`config.mk`:
```
export PLATFORM = ihp-sg13g2
export DESIGN_NAME = debounced_updown_counter
export DESIGN_NICKNAME = d
export VERILOG_FILES = /design/src/rtl/debounced_updown_counter.sv
export SDC_FILE = /design/constraint.sdc
export NUM_CORES = 1
export LEC_CHECK = 0
export BUFFER_PORTS_ARGS = -buffer_cell sg13g2_buf_4
export CORE_AREA = 18 18 83 86
export CTS_CLUSTER_DIAMETER = 30
export DETAILED_ROUTE_END_ITERATION = 16
export DIE_AREA = 0 0 101 104
export PLACE_DENSITY = 0.69
export REMOVE_ABC_BUFFERS = 1
export SYNTH_ARGS = -nofsm -noshare
export SYNTH_HDL_FRONTEND = slang
export SYNTH_SLANG_ARGS = --single-unit
```
`constraint.sdc`:
```
create_clock -name clk -period 1.49 [get_ports clk]
set_input_delay 0.0745 -clock clk [delete_from_list [all_inputs] [get_ports clk]]
set_output_delay 0.0745 -clock clk [all_outputs]
set_load 0.01 [all_outputs]
```
`src/rtl/debounced_updown_counter.sv`:
```
// ---------------------------------------------------------------------------
// debounced_updown_counter
//   Up/down event counter driven by raw switch/button inputs. Each raw input
//   is synchronised (2 flops), debounced (DB_CYCLES stable clocks), and
//   rising-edge detected. Each detected edge adds or subtracts one. At the
//   limits the count either wraps or saturates at MAX_VAL. A synchronous
//   parallel load is also supported.
//
// Parameters
//   WIDTH      count width in bits
//   MAX_VAL    terminal count, 1 .. 2**WIDTH-1
//   DB_CYCLES  consecutive stable clocks needed to accept a change, >= 1
//   SATURATE   0 = wrap at the limits, 1 = hold at the limits
//
// Ports
//   clk         system clock, rising edge
//   rst         synchronous active-high reset
//   inc, dec    asynchronous raw increment / decrement levels
//   en          step enable (synchronous)
//   load        parallel load strobe (synchronous)
//   load_val    value to load, clamped to MAX_VAL
//   count       current count (registered)
//   at_max      count == MAX_VAL (decoded from the count register)
//   at_min      count == 0       (decoded from the count register)
//   wrap_pulse  registered one-cycle pulse on each wrap event
// ---------------------------------------------------------------------------
module debounced_updown_counter #(
   parameter int unsigned WIDTH     = 8,
   parameter int unsigned MAX_VAL   = (1 << WIDTH) - 1,
   parameter int unsigned DB_CYCLES = 4,
   parameter bit          SATURATE  = 1'b0
) (
   input  logic             clk,
   input  logic             rst,
   input  logic             inc,
   input  logic             dec,
   input  logic             en,
   input  logic             load,
   input  logic [WIDTH-1:0] load_val,
   output logic [WIDTH-1:0] count,
   output logic             at_max,
   output logic             at_min,
   output logic             wrap_pulse
);

   localparam int unsigned     LP_DBW     = (DB_CYCLES > 1) ? $clog2(DB_CYCLES) : 1;
   localparam logic [LP_DBW-1:0] LP_DB_LAST = LP_DBW'(DB_CYCLES - 1);
   localparam logic [WIDTH-1:0]  LP_MAX     = WIDTH'(MAX_VAL);
   localparam int unsigned     LP_NIN     = 2;   // index 0 = inc, 1 = dec

   // Parameter sanity checks at elaboration
   if (DB_CYCLES < 1) begin : g_bad_db
      $error("DB_CYCLES must be at least 1");
   end
   if (MAX_VAL < 1) begin : g_bad_max_lo
      $error("MAX_VAL must be at least 1");
   end
   if (WIDTH < 32 && MAX_VAL > ((1 << WIDTH) - 1)) begin : g_bad_max_hi
      $error("MAX_VAL does not fit in WIDTH bits");
   end

   // -----------------------------------------------------------------------
   // Registers and combinational nets
   // -----------------------------------------------------------------------
   logic [LP_NIN-1:0] r_sync1;
   logic [LP_NIN-1:0] r_sync2;
   logic [LP_NIN-1:0] r_filt;
   logic [LP_NIN-1:0] r_filt_d;
   logic [LP_DBW-1:0] r_db_cnt [LP_NIN];

   logic [WIDTH-1:0]  r_count;
   logic              r_wrap;

   logic              w_step_up;
   logic              w_step_dn;
   logic [WIDTH-1:0]  w_load_clamped;
   logic [WIDTH-1:0]  w_count_nxt;
   logic              w_wrap_nxt;

   // -----------------------------------------------------------------------
   // Two-flop synchronisers for the raw asynchronous inputs
   // -----------------------------------------------------------------------
   always_ff @(posedge clk) begin
      if (rst) begin
         r_sync1 <= '0;
         r_sync2 <= '0;
      end else begin
         r_sync1 <= {dec, inc};
         r_sync2 <= r_sync1;
      end
   end

   // -----------------------------------------------------------------------
   // Debouncers: filt flips on the DB_CYCLES-th consecutive mismatching edge;
   // any matching edge restarts the count.
   // -----------------------------------------------------------------------
   always_ff @(posedge clk) begin
      if (rst) begin
         r_filt <= '0;
         for (int i = 0; i < int'(LP_NIN); i++) begin
            r_db_cnt[i] <= '0;
         end
      end else begin
         for (int i = 0; i < int'(LP_NIN); i++) begin
            if (r_sync2[i] != r_filt[i]) begin
               if (r_db_cnt[i] == LP_DB_LAST) begin
                  r_filt[i]   <= ~r_filt[i];
                  r_db_cnt[i] <= '0;
               end else begin
                  r_db_cnt[i] <= r_db_cnt[i] + LP_DBW'(1);
               end
            end else begin
               r_db_cnt[i] <= '0;
            end
         end
      end
   end

   // Delayed filtered level for edge detection; tracks even while en=0 so
   // a press held across re-enable is not replayed as a fresh step.
   always_ff @(posedge clk) begin
      if (rst) begin
         r_filt_d <= '0;
      end else begin
         r_filt_d <= r_filt;
      end
   end

   assign w_step_up = r_filt[0] & ~r_filt_d[0];
   assign w_step_dn = r_filt[1] & ~r_filt_d[1];

   assign w_load_clamped = (load_val > LP_MAX) ? LP_MAX : load_val;

   // -----------------------------------------------------------------------
   // Next count and wrap flag: load beats steps; opposing steps cancel.
   // -----------------------------------------------------------------------
   always_comb begin
      w_count_nxt = r_count;
      w_wrap_nxt  = 1'b0;
      if (load) begin
         w_count_nxt = w_load_clamped;
      end else if (en && (w_step_up != w_step_dn)) begin
         if (w_step_up) begin
            if (r_count >= LP_MAX) begin
               if (!SATURATE) begin
                  w_count_nxt = '0;
                  w_wrap_nxt  = 1'b1;
               end
            end else begin
               w_count_nxt = r_count + WIDTH'(1);
            end
         end else begin
            if (r_count == '0) begin
               if (!SATURATE) begin
                  w_count_nxt = LP_MAX;
                  w_wrap_nxt  = 1'b1;
               end
            end else begin
               w_count_nxt = r_count - WIDTH'(1);
            end
         end
      end
   end

   // Count and wrap pulse registers
   always_ff @(posedge clk) begin
      if (rst) begin
         r_count <= '0;
         r_wrap  <= 1'b0;
      end else begin
         r_count <= w_count_nxt;
         r_wrap  <= w_wrap_nxt;
      end
   end

   // -----------------------------------------------------------------------
   // Outputs
   // -----------------------------------------------------------------------
   assign count      = r_count;
   assign wrap_pulse = r_wrap;
   assign at_max     = (r_count == LP_MAX);
   assign at_min     = (r_count == '0);

endmodule

```
## Word-level counts from Yosys, hierarchy flattened

Memories as Yosys holds them, arrays and structs flattened.
Index checks and enable logic that the tools add are counted.
W data, S select, Z words.

| cells by class | value |
|---|---|
| reduce and logical (&&, ||, !) cells | 6 |
| add/subtract/negate cells | 4 |
| $lt $le $gt $ge | 1 |
| mux-type cells | 38 |
| bitwise logic cells | 13 |
| equality and inequality tests | 6 |

Operators by type and width:

| cell | number |
|---|---|
| $mux W8 | 5 |
| $mux W1 | 27 |
| $mux W2 | 6 |
| $add A8 B1 Y8 const B | 1 |
| $eq A8 B8 Y1 const B | 1 |
| $ge A8 B8 Y1 const B | 1 |
| $logic_not A8 Y1 | 1 |
| $sub A8 B1 Y8 const B | 1 |
| $or A1 B1 Y1 | 6 |
| $not A1 Y1 | 5 |
| $add A2 B1 Y2 const B | 2 |
| $eq A2 B2 Y1 const B | 2 |
| $reduce_and A2 Y1 | 2 |
| $ne A1 B1 Y1 | 3 |
| $reduce_or A3 Y1 | 1 |
| $and A1 B1 Y1 | 2 |
| $reduce_bool A2 Y1 | 1 |
| $logic_and A1 B1 Y1 | 1 |

| storage, ports and cells | value |
|---|---|
| output and inout bits | 11 |
| memories kept | 1 |
| word-level logic and storage cells | 76 |
| input port bits | 14 |
| bits in registers | 17 |
| RAM bits | 4 |

Memory list:

| memory | depth | width | rd ports | clocked after memory_dff | wr ports | line | RTL |
|---|---|---|---|---|---|---|---|
| r_db_cnt | 2 | 2 | 2 | 0 | 2 | 69 | `logic [LP_DBW-1:0] r_db_cnt [LP_NIN];` |

## Logic depth before layout (Yosys ltp)

Gate-level depths: netlist (run 1).

| logic depth | value |
|---|---|
| depth in word-level cells | 8 |
| depth in mapped cells | 6 |

## Worst setup path before layout (run 1)

OpenSTA, ideal clock, no wires.

| timing path | value |
|---|---|
| path kind | reg2reg |
| start | register r_count[0] (netlist: count[0]) |
| end | register r_count[7] (netlist: count[7]) |
| cell stages (with the launch flop) | 7 |
| setup time | 0.129 ns |
| arrival time | 0.949 ns |
| setup slack | 0.412 ns |
| path buffers | 1 |
| data required time | 1.361 ns |
| cell sequence | dfrbpq_1 and2_1 buf_2 nand4_1 a221oi_1 xnor2_1 a21oi_1 |

| between the ends | value |
|---|---|
| word-level cells in the longest chain between the ends | 5 |
| elaborated cells between the ends (all ways) | 9 |

Ends and longest elaborated chain:

| element | line | RTL |
|---|---|---|
| start: declaration | 71 | `logic [WIDTH-1:0] r_count;` |
| start signal: assignment | 171 | `r_count <= w_count_nxt;` |
| $sub A8 B1 Y8 (tied with other cells) | 159 | `w_count_nxt = r_count - WIDTH'(1);` |
| $mux W8, on equally long branches | 153, 144 |  |
| $mux W8 * | 143 | `if (w_step_up) begin` |
| $mux W8 * | 142 | `end else if (en && (w_step_up != w_step_dn)) begin` |
| $mux W8 * | 140 | `if (load) begin` |

Every way passes the cells marked *; elsewhere a longest branch is shown, timed or not. The select of a mux whose other input is x is not followed.
A chain may end at the register's enable or synchronous reset.

## Worst setup path in the final report (run 1)

| timing path | value |
|---|---|
| start | register r_filt[0] |
| end | register r_count[3] (netlist: count[3]) |

| between the ends | value |
|---|---|
| word-level cells in the longest chain between the ends | 4 |
| elaborated cells between the ends (all ways) | 7 |

Ends and longest elaborated chain:

| element | line | RTL |
|---|---|---|
| start: declaration | 67 | `logic [LP_NIN-1:0] r_filt;` |
| start signal: indexed assignment | 107 | `r_filt[i] <= ~r_filt[i];` |
| $and A1 B1 Y1 * | 129 | `assign w_step_up = r_filt[0] & ~r_filt_d[0];` |
| $mux W8 or $ne A1 B1 Y1 (tied branches) | 143, 142 |  |
| $mux W8 or $logic_and A1 B1 Y1 (tied branches) | 142 |  |
| $mux W8 or $reduce_bool A2 Y1 (tied branches) | n/a |  |

Marked as above.

==> flow_summary.ini, run 1 <==
[power_and_ir_drop]
p_seq_share_pct = 72.5
ir_drop_v = 0.00265
combPwrFrac_pct = 9.3
clkPwrFrac_pct = 18.2
intPower_uw = 906
power_switching_uw = 192
swShare_pct = 17.5
power.leakage_uw = 0.110
power_density_nw_per_um2 = 425
finalPower_uw = 1100

[grt]
gr-usage-metal4_pct = 0
antenna_found_initial = 0
grt_pass1_wl_um = 5750
grt.busiest_layer = Metal2
overflow = 0
grt_max_degree = 9
grt_util_metal3_pct = 6.73
grt_usage_pct = 4.92
grt.metal2_usage_pct = 14.1
grt_pass1_vias = 934

[route]
routed_via_density = 5.73
drt_wl_total_um = 3540
drt_iter0_drc = 98
route.detailed.drc = 0
num_vias = 962
routedWlPerCell_um = 21.0
firstDrtPassIters = 4
ant_nets = 0

[layout]
areaGrowthSynthToFinish_pct = 27.3
mostFrequentLayoutCells = 24 x buf_4, 21 x dfrbpq_1, 21 x tiehi
final_common_cell = buf_4
layout-drive-gt1-share_pct = 19.6
multi_input_area_um2 = 913
nets = 181
final_cells = 168
area.sequential_um2 = 1030
antenna_cells = 0
fillCellCount = 221

[floorplan]
row_count = 17
io_pins = 25
tap_cells = 0
die_h_um = 104
die_width_um = 101
coreArea_um2 = 4130
die-area_um2 = 10500
start_util_pct = 49.1

[timing]
post-route-period-util_pct = 85.7
drv_fanout = 0
maxSlewViolCount = 0
fmax_mhz = 783
setup_tns_ps = 0
fin_skew_ps = 8.09
tightestPinTransition_ps = 208
rsz0062_at_grt = false
setup_violations = 0
finalHoldViolations = 0
slew_headroom_pct = 91.7
fin_crit_ps = 1280
setup_slack_ps = 213

[synthesis]
netlist_area_um2 = 2030
yosysWarnings = 1
ys_seq_area_share_pct = 50.7
ys_types = 28
ys_seq_elements = 21
postSynthAreaPerCell_um2 = 17.6
synth_cells = 115

[setup_path]
reg2reg_from = r_filt[0]
end_kind = flop
critical_path.startpoint_type = flop
r2r_setup_slack_ps = 210
cp_max_fo = 6
critPathArrivalTime_ps = 1350
reg2reg_depth = 6
rr_endpoint = count[3]
required_ps = 1560
worst-setup-path-type = flop to flop

[placed_design]
hpwl_um = 2750
gp_congestion = 0.477
post-place-ws_ps = 249
io_buffers = 24
dpl.cell_count = 159

[hold_path]
hold_start = rst
holdPathEnd = r_filt[0]
min_path_type = input port to flop
hold_depth = 2

[clocking]
cts_sinks = 21
clk_latency_ps = 200
post_cts_resized = 0
cts_tree = built
numCtsBuffers = 5
htree_levels = 2
clockBufferDepth = 2
root_buffer = buf_2
cts_hold_buf = 0
postCtsSetupBuffers = 0
clk_transition_reported_paths_ps = 70

[flow_run]
maxCapViolations = 0

[outcome]
status = complete, no violations
cells by family (layout without fill, tap and decap cells):
family | count (synthesis) | in the layout | synth area share, %
compound gates | 25 | 25 | 13.0
flops | 21 | 21 | 50.7
mux | 1 | 1 | 0.894
buf+inv | 10 | 43 | 3.94
simple gates | 43 | 43 | 21.1
other cells | 1 | 21 | 0.358
xor+xnor | 14 | 14 | 10.0
worst max path at each step:
stage	start	endpoint	slack [ps]
after floorplan	r_filt[0]	count[7]	420
after global placement	r_filt[0]	count[6]	280
after detailed placement	r_filt[0]	count[3]	250
after CTS	r_filt[0]	count[3]	220
after global routing	r_filt[0]	count[3]	110
final	r_filt[0]	count[3]	210
layer usage:
| metal | wire, um | part of all wire [%] |
|---|---|---|
| Metal2 | 1970 | 56 |
| Metal3 | 1420 | 40 |
| Metal4 | 151 | 4.3 |
| Metal5 | 0 | 0 |
Yosys cell counts:
master    count  share of area, %
dfrbpq_1     21                51
xnor2_1      12               8.6
a21oi_1      10               4.5
o21ai_1       8               3.6
nand3_1       7               3.1
a221oi_1      6               4.3
inv_1         6               1.6
nand2_1       6               2.1
nor2b_1       6               2.7
nand4_1       4               2.1
nor3_1        4               1.8
and2_1        2              0.89
and4_1        2               1.4
buf_1         2              0.72
nand2b_1      2              0.89
nand3b_1      2               1.3
nor2_1        2              0.72
nor4_1        2               1.1
xor2_1        2               1.4
a21o_1        1              0.63
buf_2         1              0.45
buf_8         1               1.2
mux2_1        1              0.89
nand2b_2      1              0.72
nor2_2        1              0.54
nor2b_2       1              0.63
nor4_2        1               1.1
tiehi         1              0.36
stage by stage:
stage | util [%] | instance area [um^2] | hold WS (ps)
after global placement | 60.6 | 2500 | 218
after CTS | 62.1 | 2570 | 3.56
after detailed placement | 60.6 | 2500 | 222
after global routing | 62.5 | 2580 | 8.43
after floorplan | - | 2130 | 127
final | 62.5 | 2580 | 22.9
power groups by stage:
stage,sequential [uW],clock [uW],combinational (uW)
after global routing,797,226,112
after detailed placement,810,0,99.5
after floorplan,809,0,44.8
final,796,200,102
after CTS,796,207,100
after global placement,810,0,97.8
flip-flops by register name, indices dropped and copies added (netlist names):
register	cells
count	8
r_db_cnt	4
r_filt	2
r_filt_d	2
r_sync1	2
r_sync2	2
wrap_pulse	1
layout make-up:
class / instances / area share [%]
tie: 21 / 5.90
clock inverter: 3 / 0.632
multi-input combinational: 83 / 35.3
clock buffer: 5 / 1.76
inverter: 6 / 1.26
timing repair buffer: 29 / 15.2
sequential: 21 / 39.8
critical path, cell delays in order, from the launching register on:
cell and delay, ps:
dfrbpq_1 250, nor2b_2 190, buf_1 170, nand2b_2 120
a221oi_1 220, xnor2_1 130, a21oi_1 80
Note: power is estimated with default switching activity, not from simulation.
==> run 2, diff against run 1 <==
Clock period 1.49 ns to 1.4 ns, I/O delays scaled along.
==> run 2 against run 1 <==
Effect of this change:
- sequential power is 6.3% higher
- clock skew shrank 2.4 ps
- power up 6.3%
- non-clock buffer count rose by 1
- fmax is 4.0% higher
- sequential cell count is the same
- critical endpoint is now count[6]
- largest power group unchanged
- highest routed layer unchanged
==> flow_summary.ini, run 2 (synthesis results as in run 1) <==
[outcome]
status = complete, no violations

[clocking]
root_buffer = buf_2
clk_transition_reported_paths_ps = 70
htree_levels = 2
clk_latency_ps = 200
numCtsBuffers = 5
cts_sinks = 21
cts_tree = built
post_cts_resized = 0
clockBufferDepth = 2

[layout]
areaGrowthSynthToFinish_pct = 27.6
mostFrequentLayoutCells = 24 x buf_4, 21 x dfrbpq_1, 21 x tiehi
fin_util_pct = 62.6
nets = 182
largest_reg_flops = 8
layout-drive-gt1-share_pct = 19.5
final_common_cell = buf_4
antenna_cells = 0

[hold_path]
hold_start = rst
min_path_type = input port to flop
hold_depth = 2
holdPathEnd = r_filt_d[0]

[timing]
post-route-period-util_pct = 87.8
drv_fanout = 0
tightestPinTransition_ps = 195
fmax_mhz = 814
maxSlewViolCount = 0
fin_skew_ps = 5.69
fin_crit_ps = 1230
setup_tns_ps = 0
setup_violations = 0
finalHoldViolations = 0
rsz0062_at_grt = false
slew_headroom_pct = 92.2

[floorplan]
die_width_um = 101
row_count = 17
tap_cells = 0
io_pins = 25
die_h_um = 104
start_util_pct = 49.1
die-area_um2 = 10500
coreArea_um2 = 4130

[power_and_ir_drop]
ir_drop_v = 0.00472
finalPower_uw = 1170
power.leakage_uw = 0.108
power_density_nw_per_um2 = 451

[setup_path]
end_kind = flop
critPathArrivalTime_ps = 1310
cp_max_fo = 6
r2r_setup_slack_ps = 170
reg2reg_from = r_filt[0]
critical_path.startpoint_type = flop
rr_endpoint = count[6]
worst-setup-path-type = flop to flop
required_ps = 1480
reg2reg_depth = 6

[grt]
grt.busiest_layer = Metal2
grt_max_degree = 9
grt_util_metal3_pct = 7.03
gr-usage-metal4_pct = 0.0945
grt.metal2_usage_pct = 15.6
antenna_found_initial = 0
overflow = 0
grt_pass1_vias = 981
grt_pass1_wl_um = 6030
grt_usage_pct = 5.34

[flow_run]
maxCapViolations = 0

[route]
drt_wl_total_um = 3630
routedWlPerCell_um = 21.5
firstDrtPassIters = 4
drt_iter0_drc = 49
routed_via_density = 5.55
ant_nets = 0
route.detailed.drc = 0
num_vias = 938

[placed_design]
io_buffers = 24
gp_congestion = 0.475
hpwl_um = 2880
run 2: changes by cell type in the layout (fill, tap and decap cells not counted):
cell / change
buf_1: +1
run 2: power breakdown:
group | switching, uW | internal (uW) | total [uW]
sequential | 17.1 | 829 | 846
combinational | 52.2 | 59.0 | 111
clock | 132 | 77.9 | 210
run 2: worst max-delay path: stages (launching register included):
cell and delay [ps]:
dfrbpq_1 250, nor2b_2 210, buf_1 160, nand3_1 100, a221oi_1 200, xnor2_1 130, a21oi_1 70
run 2: per-stage QoR:
step           setup slack (ps)  hold WS [ps]  std cells  cell area (um^2)
2_1_floorplan               328           123        131              2130
3_3_place_gp                213           212        160              2510
3_5_place_dp                181           217        160              2510
4_1_cts                     164          13.5        169              2590
5_1_grt                    80.3          2.74        169              2590
6_report                    171          24.1        169              2590
run 2: repair_timing:
action | in CTS | in global routing
endpoints found under the setup margin | 0 | 0
endpoints found under the hold margin | 1 | 0
hold buffers | 1 | 0
setup buffers | 0 | 0
run 2: how the worst max path moves through the flow:
| stage | to | slack (ps) | startpoint |
|---|---|---|---|
| after floorplan | count[7] | 330 | r_filt[0] |
| after global placement | count[6] | 210 | r_filt[0] |
| after detailed placement | count[6] | 180 | r_filt[0] |
| after CTS | count[6] | 160 | r_filt[0] |
| after global routing | count[6] | 80 | r_filt[0] |
| final | count[6] | 170 | r_filt[0] |
run 2: final cells by class:
cell class                      instances  area [um^2]
Fill cell                             224         1540
Sequential cell                        21         1030
Tie cell                               21          152
Timing Repair Buffer                   30          401
Clock inverter                          3         16.3
Inverter                                6         32.7
Clock buffer                            5         45.4
Multi-Input combinational cell         83          913
run 2: per-layer routing:
metal   up-vias  wire length [um]
Metal3       17              1440
Metal1      513                 -
Metal2      408              2090
Metal4        0                95
Metal5        -                 0
==> run 3, diff against run 2 <==
Settings changed: CORE_AREA 18 18 83 86 to 20 20 89 92, DIE_AREA 0 0 101 104 to 0 0 109 112, PLACE_DENSITY 0.69 to 0.62.
==> run 3 against run 2 <==
Effect of this change:
- power is essentially flat
- first-iteration DRC count grew 18%
- cell area grew 0.63%
- sequential share of layout area shrank 0.25 points
- sequential power is essentially flat
- non-clock buffer count grew 1
- wire length grew 4.2%
- critical path type unchanged
- largest cell class unchanged
==> flow_summary.ini, run 3 (synthesis results as in run 1) <==
[outcome]
status = complete, no violations

[layout]
layout-drive-gt1-share_pct = 19.4
fin_util_pct = 55.8
areaGrowthSynthToFinish_pct = 28.4
mostFrequentLayoutCells = 24 x buf_4, 21 x dfrbpq_1, 21 x tiehi
antenna_cells = 0
largest_reg_flops = 8
final_common_cell = buf_4
nets = 183

[setup_path]
critPathArrivalTime_ps = 1270
cp_max_fo = 8
crit_path_top_delay_cell = dfrbpq_1
critical_path.startpoint_type = flop
cp_slowest_stage_delay_ps = 240
end_kind = flop
path_cells = nor2b_2 -> buf_1 -> nand3_1 -> a221oi_1 -> xnor2_1 -> a21oi_1
worst-setup-path-type = flop to flop
required_ps = 1480

[floorplan]
start_util_pct = 43.4
die-area_um2 = 12200
io_pins = 25
die_width_um = 109
row_count = 18
tap_cells = 0
die_h_um = 112
coreArea_um2 = 4670

[timing]
fin_skew_ps = 5.84
slew_headroom_pct = 91.7
setup_violations = 0
fmax_mhz = 836
tightestPinTransition_ps = 207
rsz0062_at_grt = false
fin_crit_ps = 1200
finalHoldViolations = 0
setup_tns_ps = 0
maxSlewViolCount = 0
drv_fanout = 0
post-route-period-util_pct = 85.5

[power_and_ir_drop]
power_switching_uw = 201
power_density_nw_per_um2 = 448
intPower_uw = 967
p_seq_share_pct = 72.4
power.leakage_uw = 0.140
clkPwrFrac_pct = 17.9
swShare_pct = 17.2
ir_drop_v = 0.00374
combPwrFrac_pct = 9.7

[route]
wl_metal4_um = 79
routed_via_density = 5.61
routedWlPerCell_um = 22.3
num_vias = 953
drt_wl_total_um = 3780
ant_nets = 0
route.detailed.drc = 0
firstDrtPassIters = 4
metal2_length_um = 2130
routed-wl-metal3_um = 1580
drt_iter0_drc = 58

[flow_run]
maxCapViolations = 0

[grt]
antenna_found_initial = 0
overflow = 0
grt_usage_pct = 4.68
grt_pass1_wl_um = 6190
grt_max_degree = 9
grt_pass1_vias = 1011

[hold_path]
min_path_type = input port to flop

[clocking]
postCtsSetupBuffers = 0
cts_tree = built
cts_sinks = 21
numCtsBuffers = 5
cts_hold_buf = 0
clockBufferDepth = 2
post_cts_resized = 0
clk_latency_ps = 190
htree_levels = 2
root_buffer = buf_2
clk_transition_reported_paths_ps = 60

[placed_design]
hpwl_um = 3020
gp_congestion = 0.529
io_buffers = 24
run 3: cell types whose count changed in the layout (fill, tap and decap cells not counted), sizes merged:
cell | previous run | this run
dlygate4sd3 | 1 | 2
run 3: power groups by stage:
stage / registers, uW / logic [uW] / clock network, uW
global route: 846 / 126 / 240
finish: 846 / 114 / 209
global placement: 860 / 108 / 0
CTS: 845 / 110 / 218
floorplan: 861 / 47.6 / 0
detailed placement: 861 / 109 / 0
run 3: path summary, 6_finish.rpt:
kind              cells past startpoint  startpoint  slack (ps)         end
setup reg to reg                      6   r_filt[0]         200    count[6]
hold reg to reg                       1  r_sync1[0]         270  r_sync2[0]
setup / recovery                      6   r_filt[0]         200    count[6]
hold / removal                        2         rst          20  r_sync2[1]
run 3: worst max-delay path, delay by kind of cell (launching register included):
| kind | cells | cell delay (ps) |
|---|---|---|
| compound gates | 2 | 260 |
| xor+xnor | 1 | 120 |
| buf+inv | 1 | 140 |
| flops | 1 | 240 |
| simple gates | 2 | 320 |
run 3: routing by layer:
layer	GRT usage, %	up-vias	share of wire (%)
Metal5	0	-	0
Metal4	0	0	2.1
Metal3	6.85	15	42
Metal2	12.7	424	56
Metal1	-	514	-
run 3: area by class of cell:
type / count / area [um^2]
Fill cell: 267 / 2060
Sequential cell: 21 / 1030
Multi-Input combinational cell: 83 / 913
Timing Repair Buffer: 31 / 417
Tie cell: 21 / 152
Clock buffer: 5 / 45.4
Inverter: 6 / 32.7
Clock inverter: 3 / 16.3
run 3: metrics by stage:
| step | cell area [um^2] | worst slack (ps) | hold WS (ps) | std cells | power, uW |
|---|---|---|---|---|---|
| floorplan | 2130 | 328 | 123 | 131 | 908 |
| global placement | 2510 | 227 | 211 | 160 | 967 |
| detailed placement | 2510 | 227 | 217 | 160 | 970 |
| CTS | 2570 | 205 | 0.889 | 168 | 1170 |
| global route | 2610 | 75.6 | 8.61 | 170 | 1210 |
| finish | 2610 | 203 | 24.3 | 170 | 1170 |
